--- config.mk ---
export PLATFORM = asap7
export DESIGN_NAME = key_command_decoder
export DESIGN_NICKNAME = d
export VERILOG_FILES = /design/src/rtl/key_command_decoder.sv
export SDC_FILE = /design/constraint.sdc
export NUM_CORES = 1
export LEC_CHECK = 0
export BUFFER_PORTS_ARGS = -buffer_cell BUFx2_ASAP7_75t_R
export CAP_MARGIN = 10
export CORE_UTILIZATION = 65
export CORNER = BC
export CTS_BUF_LIST = BUFx2_ASAP7_75t_R BUFx4_ASAP7_75t_R BUFx8_ASAP7_75t_R
export CTS_CLUSTER_SIZE = 30
export DETAILED_ROUTE_END_ITERATION = 16
export PLACE_DENSITY = 0.88
export SYNTH_ARGS = -nofsm -noshare
export SYNTH_HDL_FRONTEND = slang
export SYNTH_SLANG_ARGS = --single-unit
export TNS_END_PERCENT = 50
--- constraint.sdc ---
# times in ps, capacitances in fF
create_clock -name CLOCK_50 -period 410 [get_ports CLOCK_50]
set_clock_uncertainty 15 [all_clocks]
set_input_delay 123 -clock CLOCK_50 [delete_from_list [all_inputs] [get_ports CLOCK_50]]
set_output_delay 123 -clock CLOCK_50 [all_outputs]
set_load 1 [all_outputs]
--- src/rtl/key_command_decoder.sv ---
// key_command_decoder
// Synchronises and debounces three active-low pushbuttons. Each accepted
// press turns into a command: KEY[0] cycles the colour mode, KEY[1] steps
// the blink speed and KEY[2] toggles pause. All outputs are registered.

module key_command_decoder #(
    parameter int DEBOUNCE_CYCLES  = 1000000,
    parameter int BASE_HALF_PERIOD = 25000000
) (
    input  logic        CLOCK_50,
    input  logic        RESET_N,
    input  logic [2:0]  KEY,
    output logic [1:0]  MODE,
    output logic [1:0]  SPEED,
    output logic        PAUSE,
    output logic [31:0] HALF_PERIOD,
    output logic        CMD_VALID,
    output logic [1:0]  CMD_CODE
);

    // The counter only has to reach DEBOUNCE_CYCLES-1.
    localparam int               CNT_W   = (DEBOUNCE_CYCLES > 1) ? $clog2(DEBOUNCE_CYCLES) : 1;
    localparam logic [CNT_W-1:0] CNT_MAX = CNT_W'(DEBOUNCE_CYCLES - 1);
    localparam logic [31:0]      BASE_HP = 32'(BASE_HALF_PERIOD);

    // Colour-mode states.
    localparam logic [1:0] MODE_GREEN = 2'd0;
    localparam logic [1:0] MODE_RED   = 2'd1;
    localparam logic [1:0] MODE_BOTH  = 2'd2;

    // Next colour mode in the green -> red -> both -> green cycle.
    function automatic logic [1:0] next_mode(input logic [1:0] cur);
        logic [1:0] nxt;
        case (cur)
            MODE_GREEN: nxt = MODE_RED;
            MODE_RED:   nxt = MODE_BOTH;
            MODE_BOTH:  nxt = MODE_GREEN;
            default:    nxt = MODE_GREEN;
        endcase
        return nxt;
    endfunction

    logic [2:0]       sync1_r;
    logic [2:0]       sync2_r;
    logic [2:0]       stable_r;
    logic [CNT_W-1:0] cnt_r     [3];
    logic [2:0]       stable_nxt_s;
    logic [CNT_W-1:0] cnt_nxt_s [3];
    logic [2:0]       press_s;

    logic [1:0]       mode_r;
    logic [1:0]       speed_r;
    logic             pause_r;
    logic [31:0]      half_period_r;
    logic             cmd_valid_r;
    logic [1:0]       cmd_code_r;

    logic [1:0]       mode_nxt_s;
    logic [1:0]       speed_nxt_s;
    logic             pause_nxt_s;
    logic [1:0]       code_nxt_s;

    // Two-flop synchroniser on the raw asynchronous keys.
    always_ff @(posedge CLOCK_50 or negedge RESET_N) begin
        if (!RESET_N) begin
            sync1_r <= 3'b111;
            sync2_r <= 3'b111;
        end else begin
            sync1_r <= KEY;
            sync2_r <= sync1_r;
        end
    end

    // Per-key debounce: a new level is accepted once it has disagreed with
    // the stable level for DEBOUNCE_CYCLES consecutive synced cycles.
    always_comb begin
        stable_nxt_s = stable_r;
        for (int k = 0; k < 3; k++) begin
            cnt_nxt_s[k] = '0;
            if (sync2_r[k] == stable_r[k]) begin
                cnt_nxt_s[k] = '0;
            end else if (cnt_r[k] != CNT_MAX) begin
                cnt_nxt_s[k] = cnt_r[k] + CNT_W'(1);
            end else begin
                stable_nxt_s[k] = sync2_r[k];
                cnt_nxt_s[k]    = '0;
            end
        end
        // Only the 1 -> 0 transition of the stable level is a press.
        press_s = stable_r & ~stable_nxt_s;
    end

    // Debounce state registers.
    always_ff @(posedge CLOCK_50 or negedge RESET_N) begin
        if (!RESET_N) begin
            stable_r <= 3'b111;
            for (int k = 0; k < 3; k++) begin
                cnt_r[k] <= '0;
            end
        end else begin
            stable_r <= stable_nxt_s;
            for (int k = 0; k < 3; k++) begin
                cnt_r[k] <= cnt_nxt_s[k];
            end
        end
    end

    // Command decode: every simultaneous press is applied, and the reported
    // source is the lowest-numbered key that fired.
    always_comb begin
        mode_nxt_s  = press_s[0] ? next_mode(mode_r) : mode_r;
        speed_nxt_s = press_s[1] ? (speed_r + 2'd1) : speed_r;
        pause_nxt_s = press_s[2] ? ~pause_r : pause_r;
        if (press_s[0]) begin
            code_nxt_s = 2'd0;
        end else if (press_s[1]) begin
            code_nxt_s = 2'd1;
        end else if (press_s[2]) begin
            code_nxt_s = 2'd2;
        end else begin
            code_nxt_s = cmd_code_r;
        end
    end

    // Command output registers; HALF_PERIOD follows SPEED on the same edge.
    always_ff @(posedge CLOCK_50 or negedge RESET_N) begin
        if (!RESET_N) begin
            mode_r        <= MODE_GREEN;
            speed_r       <= 2'd0;
            pause_r       <= 1'b0;
            half_period_r <= BASE_HP;
            cmd_valid_r   <= 1'b0;
            cmd_code_r    <= 2'd0;
        end else begin
            mode_r        <= mode_nxt_s;
            speed_r       <= speed_nxt_s;
            pause_r       <= pause_nxt_s;
            half_period_r <= BASE_HP >> speed_nxt_s;
            cmd_valid_r   <= |press_s;
            cmd_code_r    <= code_nxt_s;
        end
    end

    assign MODE        = mode_r;
    assign SPEED       = speed_r;
    assign PAUSE       = pause_r;
    assign HALF_PERIOD = half_period_r;
    assign CMD_VALID   = cmd_valid_r;
    assign CMD_CODE    = cmd_code_r;

endmodule

==> results of run 1 <==
## worst paths after layout
kind,startpoint,end,slack [ps],cells past startpoint
worst min-delay path,sync1_r[0]$_DFF_PN1_,sync2_r[0]$_DFF_PN1_,13,1
worst min register to register,sync1_r[0]$_DFF_PN1_,sync2_r[0]$_DFF_PN1_,13,1
worst max-delay path,HALF_PERIOD[9]$_DFF_PN0_,SPEED[1],113,2
worst max register to register,cnt_r[0]$_DFF_PN0_,cnt_r[17]$_DFF_PN0_,136,5
max in group asynchronous,RESET_N,sync2_r[0]$_DFF_PN1_,226,2
min in group asynchronous,RESET_N,cnt_r[46]$_DFF_PN0_,69,1
## through the flow
| stage | utilization (%) | instance area (µm²) | power, W | setup WS (ps) |
|---|---|---|---|---|
| after floorplan | - | 64.4 | 0.000222 | 152 |
| after global placement | 73.9 | 66.7 | 0.000229 | 148 |
| after detailed placement | 73.9 | 66.7 | 0.000229 | 144 |
| after CTS | 75.3 | 68.0 | 0.000384 | 112 |
| after global routing | 75.3 | 68.0 | 0.000396 | 106 |
| final | 75.3 | 68.0 | 0.000383 | 113 |
## final cells by class
type                    instances  area [µm²]  share of cell area, %
flip-flops and latches         86        32.6                   48.0
multi-input cells             235        23.4                   34.5
tie cells                     100        4.37                   6.43
repair buffers                 33        2.57                   3.77
well taps                      70        2.04                   3.00
inverters                      39        1.71                   2.51
clock buffers                  10       0.729                   1.07
clock inverters                 6       0.539                  0.793
## cell families after synthesis
| kind of cell | synth area share [%] |
|---|---|
| and+or+nand+nor | 28.0 |
| AOI/OAI and AO/OA | 6.24 |
| other | 0.146 |
| DFF | 54.3 |
| xor gates and xnor gates | 4.80 |
| buffers and inverters | 6.60 |
## synth_stat cells
cell	n	share of area, %
OAI21x1	18	3.5
AOI21x1	5	0.97
AO21x1	2	0.29
INVx1	39	2.8
DFFASRHQNx1	86	54
XNOR2x2	5	1.3
OR4x1	16	2.7
AO31x2	1	0.39
OR2x2	12	1.7
OR3x4	1	0.22
OA21x2	3	0.51
NOR2x1	5	0.73
TIELOx1	1	0.073
AND5x1	1	0.19
OR3x1	31	4.5
AND3x1	47	6.8
OA211x2	3	0.58
AND2x2	23	3.3
OR4x2	1	0.19
NAND2x1	37	5.4
TIEHIx1	1	0.073
BUFx2	31	3.8
AND4x1	1	0.17
OR5x1	8	1.6
XOR2x2	13	3.5
OR3x2	2	0.34
## routing by layer
layer | vias up | global-route usage, % | share of wire [%]
M1 | 1412 | - | -
M3 | 243 | 17.4 | 50
M2 | 2065 | 19.9 | 36
M7 | - | 0 | 0
M6 | 0 | 0 | 0
M4 | 26 | 2.63 | 12
M5 | 0 | 1.90 | 2.3
## state kept, by name, indices dropped and copies added, names as in the netlist
| signal | flops |
|---|---|
| cnt_r | 60 |
| HALF_PERIOD | 11 |
| stable_r | 3 |
| sync1_r | 3 |
| sync2_r | 3 |
| CMD_CODE | 2 |
| MODE | 2 |
| CMD_VALID | 1 |
| PAUSE | 1 |
## placed cells by master (no fill, tap or decap), types with 2 or more instances in the layout
cell type and n:
XNOR2x2 5, OR5x1 8, INVx1 39, AOI21x1 5, NAND2x1 37, OAI21x1 18, OA21x2 3, NOR2x1 5
TIELOx1 11, OR3x1 31, AND3x1 47, XOR2x2 13, BUFx6f 2, INVx5 2, OA211x2 3, AO21x1 2
BUFx2 40, TIEHIx1 89, OR4x1 16, OR2x2 12, OR3x2 2, DFFASRHQNx1 86, AND2x2 23, INVx4 3
## power by group
group / switching [W] / leakage [nW] / internal [W]
clock network: 0.000116 / 0.843 / 0.0000436
logic: 0.0000212 / 20.2 / 0.00000862
registers: 0.00000469 / 8.88 / 0.000189
total: 0.000142 / 29.9 / 0.000241
## worst max-delay path, stage by stage (launching register included)
cell and delay (ps):
DFFASRHQNx1 65, INVx1 26, BUFx2 20
==> results by group, run 1 <==
Run status
  – Outcome: complete, no violations

STA
  – Final Hold Fails: 0
  – Setup TNS: 0 ps
  – WHS: 13.5 ps
  – Tcrit/Tclk final: 72.5%
  – Slew @ Worst Pin: 119 ps
  – RSZ-0062 raised after global routing: false
  – Highest clock rate: 3.36 GHz
  – Final setup fails: 0
  – Min cycle time layout: 297 ps
  – Fin. max-slew vios: 0
  – Worst slew margin relative to its limit: 62.8%

Die
  – Initial Util: 66.5%
  – Chip Height: 11.6 µm
  – FP Rows: 35
  – Io pins: 45
  – Die X: 11.6 µm
  – DIE AREA: 135 µm²
  – Core area: 90.3 µm²

Route
  – Post-Route WL: 906 µm
  – Iteration-0 DRC Markers: 116
  – M4 Wirelength: 105 µm
  – DR vias: 3746
  – M2 WL: 323 µm
  – Drt via density: 6.47
  – Avg WL per Cell: 1.56 µm
  – Routed wl M3: 455 µm
  – ANT nets after route: 0
  – Drt drc: 0
  – DR pass1 iterations: 6

GRT
  – First-pass GRT wire length: 1.54 mm
  – Vias in the first global route: 3447
  – Largest net degree at the start of global routing: 34
  – Gr ovfl total: 0
  – Tot GR Track Use: 8.50%

Yosys
  – Synthesis-stage register bit count: 86
  – Cells after synthesis: 393
  – Syn Area/Cell: 0.153 µm²
  – Yosys warnings: 1
  – Register area share after synthesis: 54.3%
  – Distinct cells, synth: 26
  – Cell area after synthesis: 60.1 µm²

Clocking
  – Clk slew on worst S/H paths: 32 ps
  – TritonCTS clock tree: built
  – Worst-skew pair later-pin latency: 50 ps
  – Post-cts resize count: 0
  – CTS Buffer Depth: 2
  – Sink Count: 86
  – Max H-tree Level: 3
  – Post-CTS setup buffers: 0
  – Num CTS Buffers: 9
  – Hold_buf cts: 0
  – Clock root buffer: BUFx2

Layout
  – Fill count: 438
  – Share of cells above drive strength 1: 22.2%
  – Nets: 509
  – # diodes: 0
  – Layout area overhead: 13.2%
  – Final non-filler cell total: 579

Setup path
  – WP data arrival: 159 ps
  – Critical Path RT: 272 ps
  – Setup CP Type: reg2out
  – Crit path max fanout: 7
  – Crit start category: flop
  – CP Capture Type: output port

Placement
  – Hpwl dp: 685 µm
  – Dpl cells: 563
  – Port-buffer cells: 30
  – GPL Wtd Cong: 0.515

Min path
  – Hold Path Class: reg2reg

Run
  – Max cap viols: 0

Pwr
  – VDD IR max: 2.93 mV
  – Power Dens Cells: 5630 nW/µm²
  – Leakage power: 29.9 nW
Note: power is estimated with default switching activity, not from simulation.
==> inputs of run 2 (changes only) <==
ABC_AREA = 1   (was default)
CORE_UTILIZATION = 56   (was 65)
PLACE_DENSITY = 0.8   (was 0.88)
clock period = 250 ps   (was 410 ps; I/O delays follow)
==> results by group, run 2 <==
Run status
  – Outcome: complete, no violations (unchanged)

Setup path
  – Reg2reg start: cnt_r[20]$_DFF_PN0_ (was cnt_r[0]$_DFF_PN0_)
  – CP Capture Type: output port (unchanged)
  – Setup CP Type: reg2out (unchanged)
  – R2R Setup Slk: 22 ps (was 136 ps)
  – Worst Reg-to-Reg Cells: 8 (was 5)
  – WP data arrival: 152 ps (was 159 ps)
  – Crit start category: flop (unchanged)
  – Critical Path RT: 160 ps (was 272 ps)
  – FF-to-FF End: cnt_r[38]$_DFF_PN0_ (was cnt_r[17]$_DFF_PN0_)
  – Crit path max fanout: 5 (was 7)
  – Worst Setup SP: HALF_PERIOD[15]$_DFF_PN0_ (was HALF_PERIOD[9]$_DFF_PN0_)

Pwr
  – Tot Pwr: 0.000676 W (was 0.000383 W)
  – Pint: 0.000455 W (was 0.000241 W)
  – Combinational Power Share: 7.7% (was 7.8%)
  – Switching power: 0.000220 W (was 0.000142 W)
  – VDD IR max: 2.94 mV (was 2.93 mV)
  – Clock power share: 45.5% (was 41.7%)
  – Leakage power: 38.8 nW (was 29.9 nW)
  – Net Sw Frac: 32.6% (was 37.0%)
  – Power Dens Cells: 8180 nW/µm² (was 5630 nW/µm²)
  – Flop pwr share: 46.7% (was 50.6%)

Layout
  – Most frequent cells in the layout: TIEHIx1 (89), DFFASRHQNx1 (86), NAND2x1 (75) (was TIEHIx1 (89), DFFASRHQNx1 (86), AND3x1 (47))
  – Max FFs per register: 60 (unchanged)
  – Layout area overhead: 11.8% (was 13.2%)
  – Final non-filler cell total: 745 (was 579)
  – Nets: 662 (was 509)
  – # diodes: 0 (unchanged)
  – Share of cells above drive strength 1: 21.3% (was 22.2%)
  – Biggest register: cnt_r (unchanged)
  – Post-layout util: 63.7% (was 75.3%)
  – Design area: 82.6 µm² (was 68.0 µm²)
  – Most common cell after layout, fill and taps aside: TIEHIx1 (unchanged)

Placement
  – GPL Wtd Cong: 0.520 (was 0.515)
  – Dpl cells: 728 (was 563)
  – Area post-placement: 80.9 µm² (was 66.7 µm²)
  – Hpwl dp: 879 µm (was 685 µm)
  – Port-buffer cells: 30 (unchanged)

Clocking
  – Post-cts resize count: 0 (unchanged)
  – Clk slew on worst S/H paths: 18 ps (was 32 ps)
  – Max H-tree Level: 3 (unchanged)
  – Clock root buffer: BUFx4 (was BUFx2)
  – Num CTS Buffers: 9 (unchanged)
  – Sink Count: 86 (unchanged)
  – Hold_buf cts: 0 (unchanged)
  – CTS Buffer Depth: 2 (unchanged)
  – TritonCTS clock tree: built (unchanged)
  – Worst-skew pair later-pin latency: 49 ps (was 50 ps)

Route
  – DR vias: 4510 (was 3746)
  – Drt via density: 6.05 (was 6.47)
  – Iteration-0 DRC Markers: 126 (was 116)
  – DR pass1 iterations: 2 (was 6)
  – Drt drc: 0 (unchanged)
  – Avg WL per Cell: 1.49 µm (was 1.56 µm)
  – ANT nets after route: 0 (unchanged)
  – Post-Route WL: 1.11 mm (was 906 µm)

Run
  – Max cap viols: 0 (unchanged)

STA
  – Worst slew margin relative to its limit: 76.7% (was 62.8%)
  – Final Hold Fails: 0 (unchanged)
  – Slew @ Worst Pin: 74.4 ps (was 119 ps)
  – RSZ-0062 raised after global routing: false (unchanged)
  – Final setup fails: 0 (unchanged)
  – Min cycle time layout: 242 ps
  – Setup TNS: 0 ps (unchanged)
  – Fin. max-slew vios: 0 (unchanged)
  – Tcrit/Tclk final: 96.6%
  – Highest clock rate: 4.14 GHz

GRT
  – Vias in the first global route: 4213 (was 3447)
  – Largest net degree at the start of global routing: 43 (was 34)
  – Gr ovfl total: 0 (unchanged)
  – Tot GR Track Use: 7.85% (was 8.50%)
  – First-pass GRT wire length: 1.85 mm (was 1.54 mm)

Die
  – Core area: 130 µm² (was 90.3 µm²)
  – FP Rows: 42 (was 35)
  – Initial Util: 56.9% (was 66.5%)
  – Die X: 13.5 µm (was 11.6 µm)
  – DIE AREA: 182 µm² (was 135 µm²)
  – Io pins: 45 (unchanged)
  – Chip Height: 13.5 µm (was 11.6 µm)

Yosys
  – Ranking of synthesized cells by instance count: DFFASRHQNx1 (86), NAND2x1 (75), INVx1 (73) (was DFFASRHQNx1 (86), AND3x1 (47), INVx1 (39))
  – Share of the synthesized area in the top cell type: 44.1% (was 54.3%)
  – Syn Area/Cell: 0.137 µm² (was 0.153 µm²)
  – Cells after synthesis: 540 (was 393)
  – Register area share after synthesis: 44.1% (was 54.3%)
  – Most numerous cell in the Yosys netlist: DFFASRHQNx1 (unchanged)
  – Top FF cell, synth: DFFASRHQNx1 (unchanged)
  – Top cells by area, synth: DFFASRHQNx1 (44%), NAND2x1 (8.9%), NOR2x1 (8.4%), AND3x1 (4.4%), INVx1 (4.3%) (was DFFASRHQNx1 (54%), AND3x1 (6.8%), NAND2x1 (5.4%), OR3x1 (4.5%), BUFx2 (3.8%))
  – Distinct cells, synth: 31 (was 26)
  – Yosys warnings: 1 (unchanged)
  – Synthesis-stage register bit count: 86 (unchanged)
  – Area leader, netlist: DFFASRHQNx1 (unchanged)
  – Asr flop ratio synth: 100% (unchanged)
  – Cell area after synthesis: 73.9 µm² (was 60.1 µm²)

Min path
  – Worst-case hold path end point: sync1_r[2]$_DFF_PN1_ (was sync2_r[0]$_DFF_PN1_)
  – Hold path depth: 1 (unchanged)
  – Hold Path Class: in2reg (was reg2reg)
  – Worst Min Path Start: KEY[2] (was sync1_r[0]$_DFF_PN1_)
-- run 2: cell types whose count changed in the layout (fill, tap and decap cells not counted), moves of 10 or more --
cell,before,now
AND3x1,47,37
AOI21x1,5,19
OR3x1,31,0
INVx1,39,73
OR4x1,16,6
NAND3x1,0,16
NAND2x1,37,75
NOR2x2,0,12
INVx2,0,11
NOR2x1,5,71
-- run 2: power groups by stage --
stage / clock (W) / sequential [W] / combinational, W
2_1_floorplan: 0 / 0.000325 / 0.0000407
3_3_place_gp: 0 / 0.000325 / 0.0000510
3_5_place_dp: 0 / 0.000325 / 0.0000515
4_1_cts: 0.000310 / 0.000316 / 0.0000516
5_1_grt: 0.000325 / 0.000316 / 0.0000560
6_report: 0.000308 / 0.000316 / 0.0000521
-- run 2: how the worst max path moves through the flow --
stage                                end  slack, ps  depth (start not counted)
2_1_floorplan        cnt_r[38]$_DFF_PN0_         31                          9
3_3_place_gp   HALF_PERIOD[16]$_DFF_PN1_         30                          9
3_5_place_dp         cnt_r[38]$_DFF_PN0_         26                          9
4_1_cts                   HALF_PERIOD[9]          2                          2
5_1_grt                  HALF_PERIOD[15]          2                          2
6_report                 HALF_PERIOD[15]          8                          2
-- run 2: stage by stage --
step                      setup slack (ps)  hold slack (ps)
after floorplan                       31.2             15.8
after global placement                30.4             16.4
after detailed placement              26.3             17.1
after CTS                             2.26             7.87
after global routing                  2.11             5.46
final                                 8.43             8.83
-- run 2: layer usage --
layer	routed length (µm)	track usage [%]
M7	0	0
M6	0	0
M5	38	2.70
M4	99	2.43
M3	570	16.3
M2	401	17.0
-- run 2: cells by family (layout without fill, tap and decap cells) --
| family | count (synthesis) | in the layout | share of synthesized area, % |
|---|---|---|---|
| buffers and inverters | 118 | 141 | 9.07 |
| and+or+nand+nor | 271 | 271 | 36.5 |
| AOI/OAI and AO/OA | 52 | 52 | 7.85 |
| xor gates and xnor gates | 11 | 11 | 2.39 |
| DFF | 86 | 86 | 44.1 |
| other | 2 | 100 | 0.118 |
-- run 2: area by class of cell --
class / count / area, µm²
Fill cell: 671 / 47.2
Multi-Input combinational cell: 334 / 34.5
Sequential cell: 86 / 32.6
Tie cell: 100 / 4.37
Inverter: 86 / 3.99
Timing Repair Buffer: 40 / 3.12
Tap cell: 84 / 2.45
Clock buffer: 12 / 1.34
Clock inverter: 3 / 0.233
-- run 2: timing repair --
action | CTS | global route
endpoints found under the hold margin | 0 | 0
setup buffers | 0 | 2
endpoints found under the setup margin | 0 | 2
-- run 2: worst max-delay path: stages (launching register included) --
cell         delay (ps)
DFFASRHQNx1          63
INVx2                21
BUFx2                18
==> inputs of run 3 (changes only) <==
CORE_ASPECT_RATIO = 1.4   (was default)
CORE_MARGIN = 1   (was default)
==> results by group, run 3 (synthesis gave the netlist of run 2 again) <==
Run status
  – Outcome: complete, no violations (unchanged)

Route
  – ANT nets after route: 0 (unchanged)
  – Iteration-0 DRC Markers: 51 (was 126)
  – Drt via density: 6.02 (was 6.05)
  – Avg WL per Cell: 1.58 µm (was 1.49 µm)
  – Post-Route WL: 1.21 mm (was 1.11 mm)
  – DR vias: 4627 (was 4510)
  – DR pass1 iterations: 3 (was 2)
  – Drt drc: 0 (unchanged)

Die
  – FP Rows: 50 (was 42)
  – Die X: 11.7 µm (was 13.5 µm)
  – Chip Height: 15.6 µm (was 13.5 µm)
  – Core area: 130 µm² (about the same)
  – Initial Util: 56.6% (was 56.9%)
  – DIE AREA: 183 µm² (was 182 µm²)
  – Io pins: 45 (unchanged)

STA
  – Min cycle time layout: 242 ps (about the same)
  – WHS: 7.89 ps (was 8.83 ps)
  – Final Hold Fails: 0 (unchanged)
  – Worst slew margin relative to its limit: 76.7% (about the same)
  – RSZ-0062 raised after global routing: false (unchanged)
  – Slew @ Worst Pin: 74.6 ps (was 74.4 ps)
  – Setup TNS: 0 ps (unchanged)
  – Fin. max-slew vios: 0 (unchanged)
  – Tcrit/Tclk final: 96.9% (was 96.6%)
  – Final setup fails: 0 (unchanged)
  – Highest clock rate: 4.13 GHz (was 4.14 GHz)

Setup path
  – Slowest library cell on the worst path: DFFASRHQNx1 (unchanged)
  – CP max stage delay: 64 ps (was 63 ps)
  – Worst Reg-to-Reg Cells: 8 (unchanged)
  – Crit path max-delay family: flip-flops (unchanged)
  – Critical Path RT: 160 ps (about the same)
  – R2R Setup Slk: 24 ps (was 22 ps)
  – FF-to-FF End: cnt_r[57]$_DFF_PN0_ (was cnt_r[38]$_DFF_PN0_)
  – Crit start category: flop (unchanged)
  – Reg2reg start: cnt_r[40]$_DFF_PN0_ (was cnt_r[20]$_DFF_PN0_)
  – Crit path buf inv count: 2 (unchanged)
  – Crit path max fanout: 5 (unchanged)
  – WP data arrival: 152 ps (about the same)
  – Cell Chain, Critical Path: INVx2 > BUFx2 (unchanged)
  – CP Capture Type: output port (unchanged)
  – Setup CP Type: reg2out (unchanged)

Clocking
  – Sink Count: 86 (unchanged)
  – Num CTS Buffers: 9 (unchanged)
  – Max H-tree Level: 3 (unchanged)
  – TritonCTS clock tree: built (unchanged)
  – CTS Buffer Depth: 2 (unchanged)
  – Post-CTS setup buffers: 0 (unchanged)
  – Post-cts resize count: 0 (unchanged)
  – Hold_buf cts: 0 (unchanged)
  – Worst-skew pair later-pin latency: 48 ps (was 49 ps)
  – Clock root buffer: BUFx4 (unchanged)
  – Clk slew on worst S/H paths: 21 ps (was 18 ps)

Run
  – Max cap viols: 0 (unchanged)

Layout
  – Max FFs per register: 60 (unchanged)
  – Layout area overhead: 13.1% (was 11.8%)
  – Most frequent cells in the layout: TIEHIx1 (89), DFFASRHQNx1 (86), NAND2x1 (75) (unchanged)
  – Final non-filler cell total: 768 (was 745)
  – Nets: 668 (was 662)
  – Design area: 83.6 µm² (was 82.6 µm²)
  – Most common cell after layout, fill and taps aside: TIEHIx1 (unchanged)
  – # diodes: 0 (unchanged)
  – Share of cells above drive strength 1: 22.2% (was 21.3%)
  – Biggest register: cnt_r (unchanged)

Placement
  – Dpl cells: 750 (was 728)
  – Port-buffer cells: 30 (unchanged)
  – Hpwl dp: 979 µm (was 879 µm)
  – Area post-placement: 81.9 µm² (was 80.9 µm²)
  – GPL Wtd Cong: 0.544 (was 0.520)

GRT
  – Tot GR Track Use: 8.63% (was 7.85%)
  – Gr ovfl total: 0 (unchanged)
  – First-pass GRT wire length: 2.08 mm (was 1.85 mm)
  – Largest net degree at the start of global routing: 25 (was 43)
  – Vias in the first global route: 4643 (was 4213)

Pwr
  – Power Dens Cells: 8060 nW/µm² (was 8180 nW/µm²)
  – Leakage power: 39.6 nW (was 38.8 nW)
  – VDD IR max: 3.10 mV (was 2.94 mV)

Min path
  – Hold Path Class: in2reg (unchanged)
  – Hold path depth: 1 (unchanged)
  – Worst-case hold path end point: sync1_r[1]$_DFF_PN1_ (was sync1_r[2]$_DFF_PN1_)
  – Worst Min Path Start: KEY[1] (was KEY[2])
-- run 3: changes by cell type in the layout (fill, tap and decap cells not counted), sizes merged --
| cell | delta |
|---|---|
| BUF | +5 |
| INV | +2 |
-- run 3: how the worst max path moves through the flow --
| stage | cells after the start | startpoint | slack (ps) | endpoint |
|---|---|---|---|---|
| floorplan | 9 | cnt_r[32]$_DFF_PN0_ | 31 | cnt_r[38]$_DFF_PN0_ |
| detailed placement | 9 | cnt_r[34]$_DFF_PN0_ | 28 | HALF_PERIOD[16]$_DFF_PN1_ |
| global route | 2 | HALF_PERIOD[15]$_DFF_PN0_ | 2 | HALF_PERIOD[15] |
| finish | 2 | HALF_PERIOD[15]$_DFF_PN0_ | 8 | HALF_PERIOD[15] |
| global placement | 9 | cnt_r[26]$_DFF_PN0_ | 30 | cnt_r[38]$_DFF_PN0_ |
| CTS | 2 | HALF_PERIOD[9]$_DFF_PN0_ | 2 | SPEED[1] |
-- run 3: worst register-to-register path, stage by stage (launching register included) --
cell         delay, ps
DFFASRHQNx1         51
NOR2x1              17
INVx1               15
OR2x2               22
NOR2x2              19
NAND2x1             23
NOR2x1              21
AND2x2              22
NOR2x1               8
-- run 3: metrics by stage --
step | setup WS, ps | total power [W] | util (%)
finish | 7.79 | 0.000674 | 64.1
global route | 2.31 | 0.000696 | 64.1
CTS | 2.22 | 0.000677 | 64.0
detailed placement | 28.1 | 0.000378 | 62.7
global placement | 30.4 | 0.000377 | 62.7
floorplan | 31.2 | 0.000365 | -
-- run 3: layer usage --
| metal | track usage [%] | vias up | wire length [µm] |
|---|---|---|---|
| M1 | - | 1789 | - |
| M2 | 16.2 | 2583 | 381 |
| M3 | 20.7 | 201 | 712 |
| M4 | 1.63 | 54 | 71 |
| M5 | 2.94 | 0 | 47 |
| M6 | 0 | 0 | 0 |
| M7 | 0 | - | 0 |
-- run 3: cell type report --
type	instances	area (µm²)
sequential	86	32.6
tap	100	2.92
multi-input combinational	334	34.5
inverter	86	3.99
clock buffer	11	1.17
timing repair buffer	46	3.65
fill	699	46.9
tie	100	4.37
clock inverter	5	0.408
-- run 3: report_power, final --
group | switching [W] | internal, W | total (W)
registers | 0.00000629 | 0.000309 | 0.000316
clock network | 0.000184 | 0.000121 | 0.000305
logic | 0.0000404 | 0.0000126 | 0.0000530
total | 0.000231 | 0.000443 | 0.000674
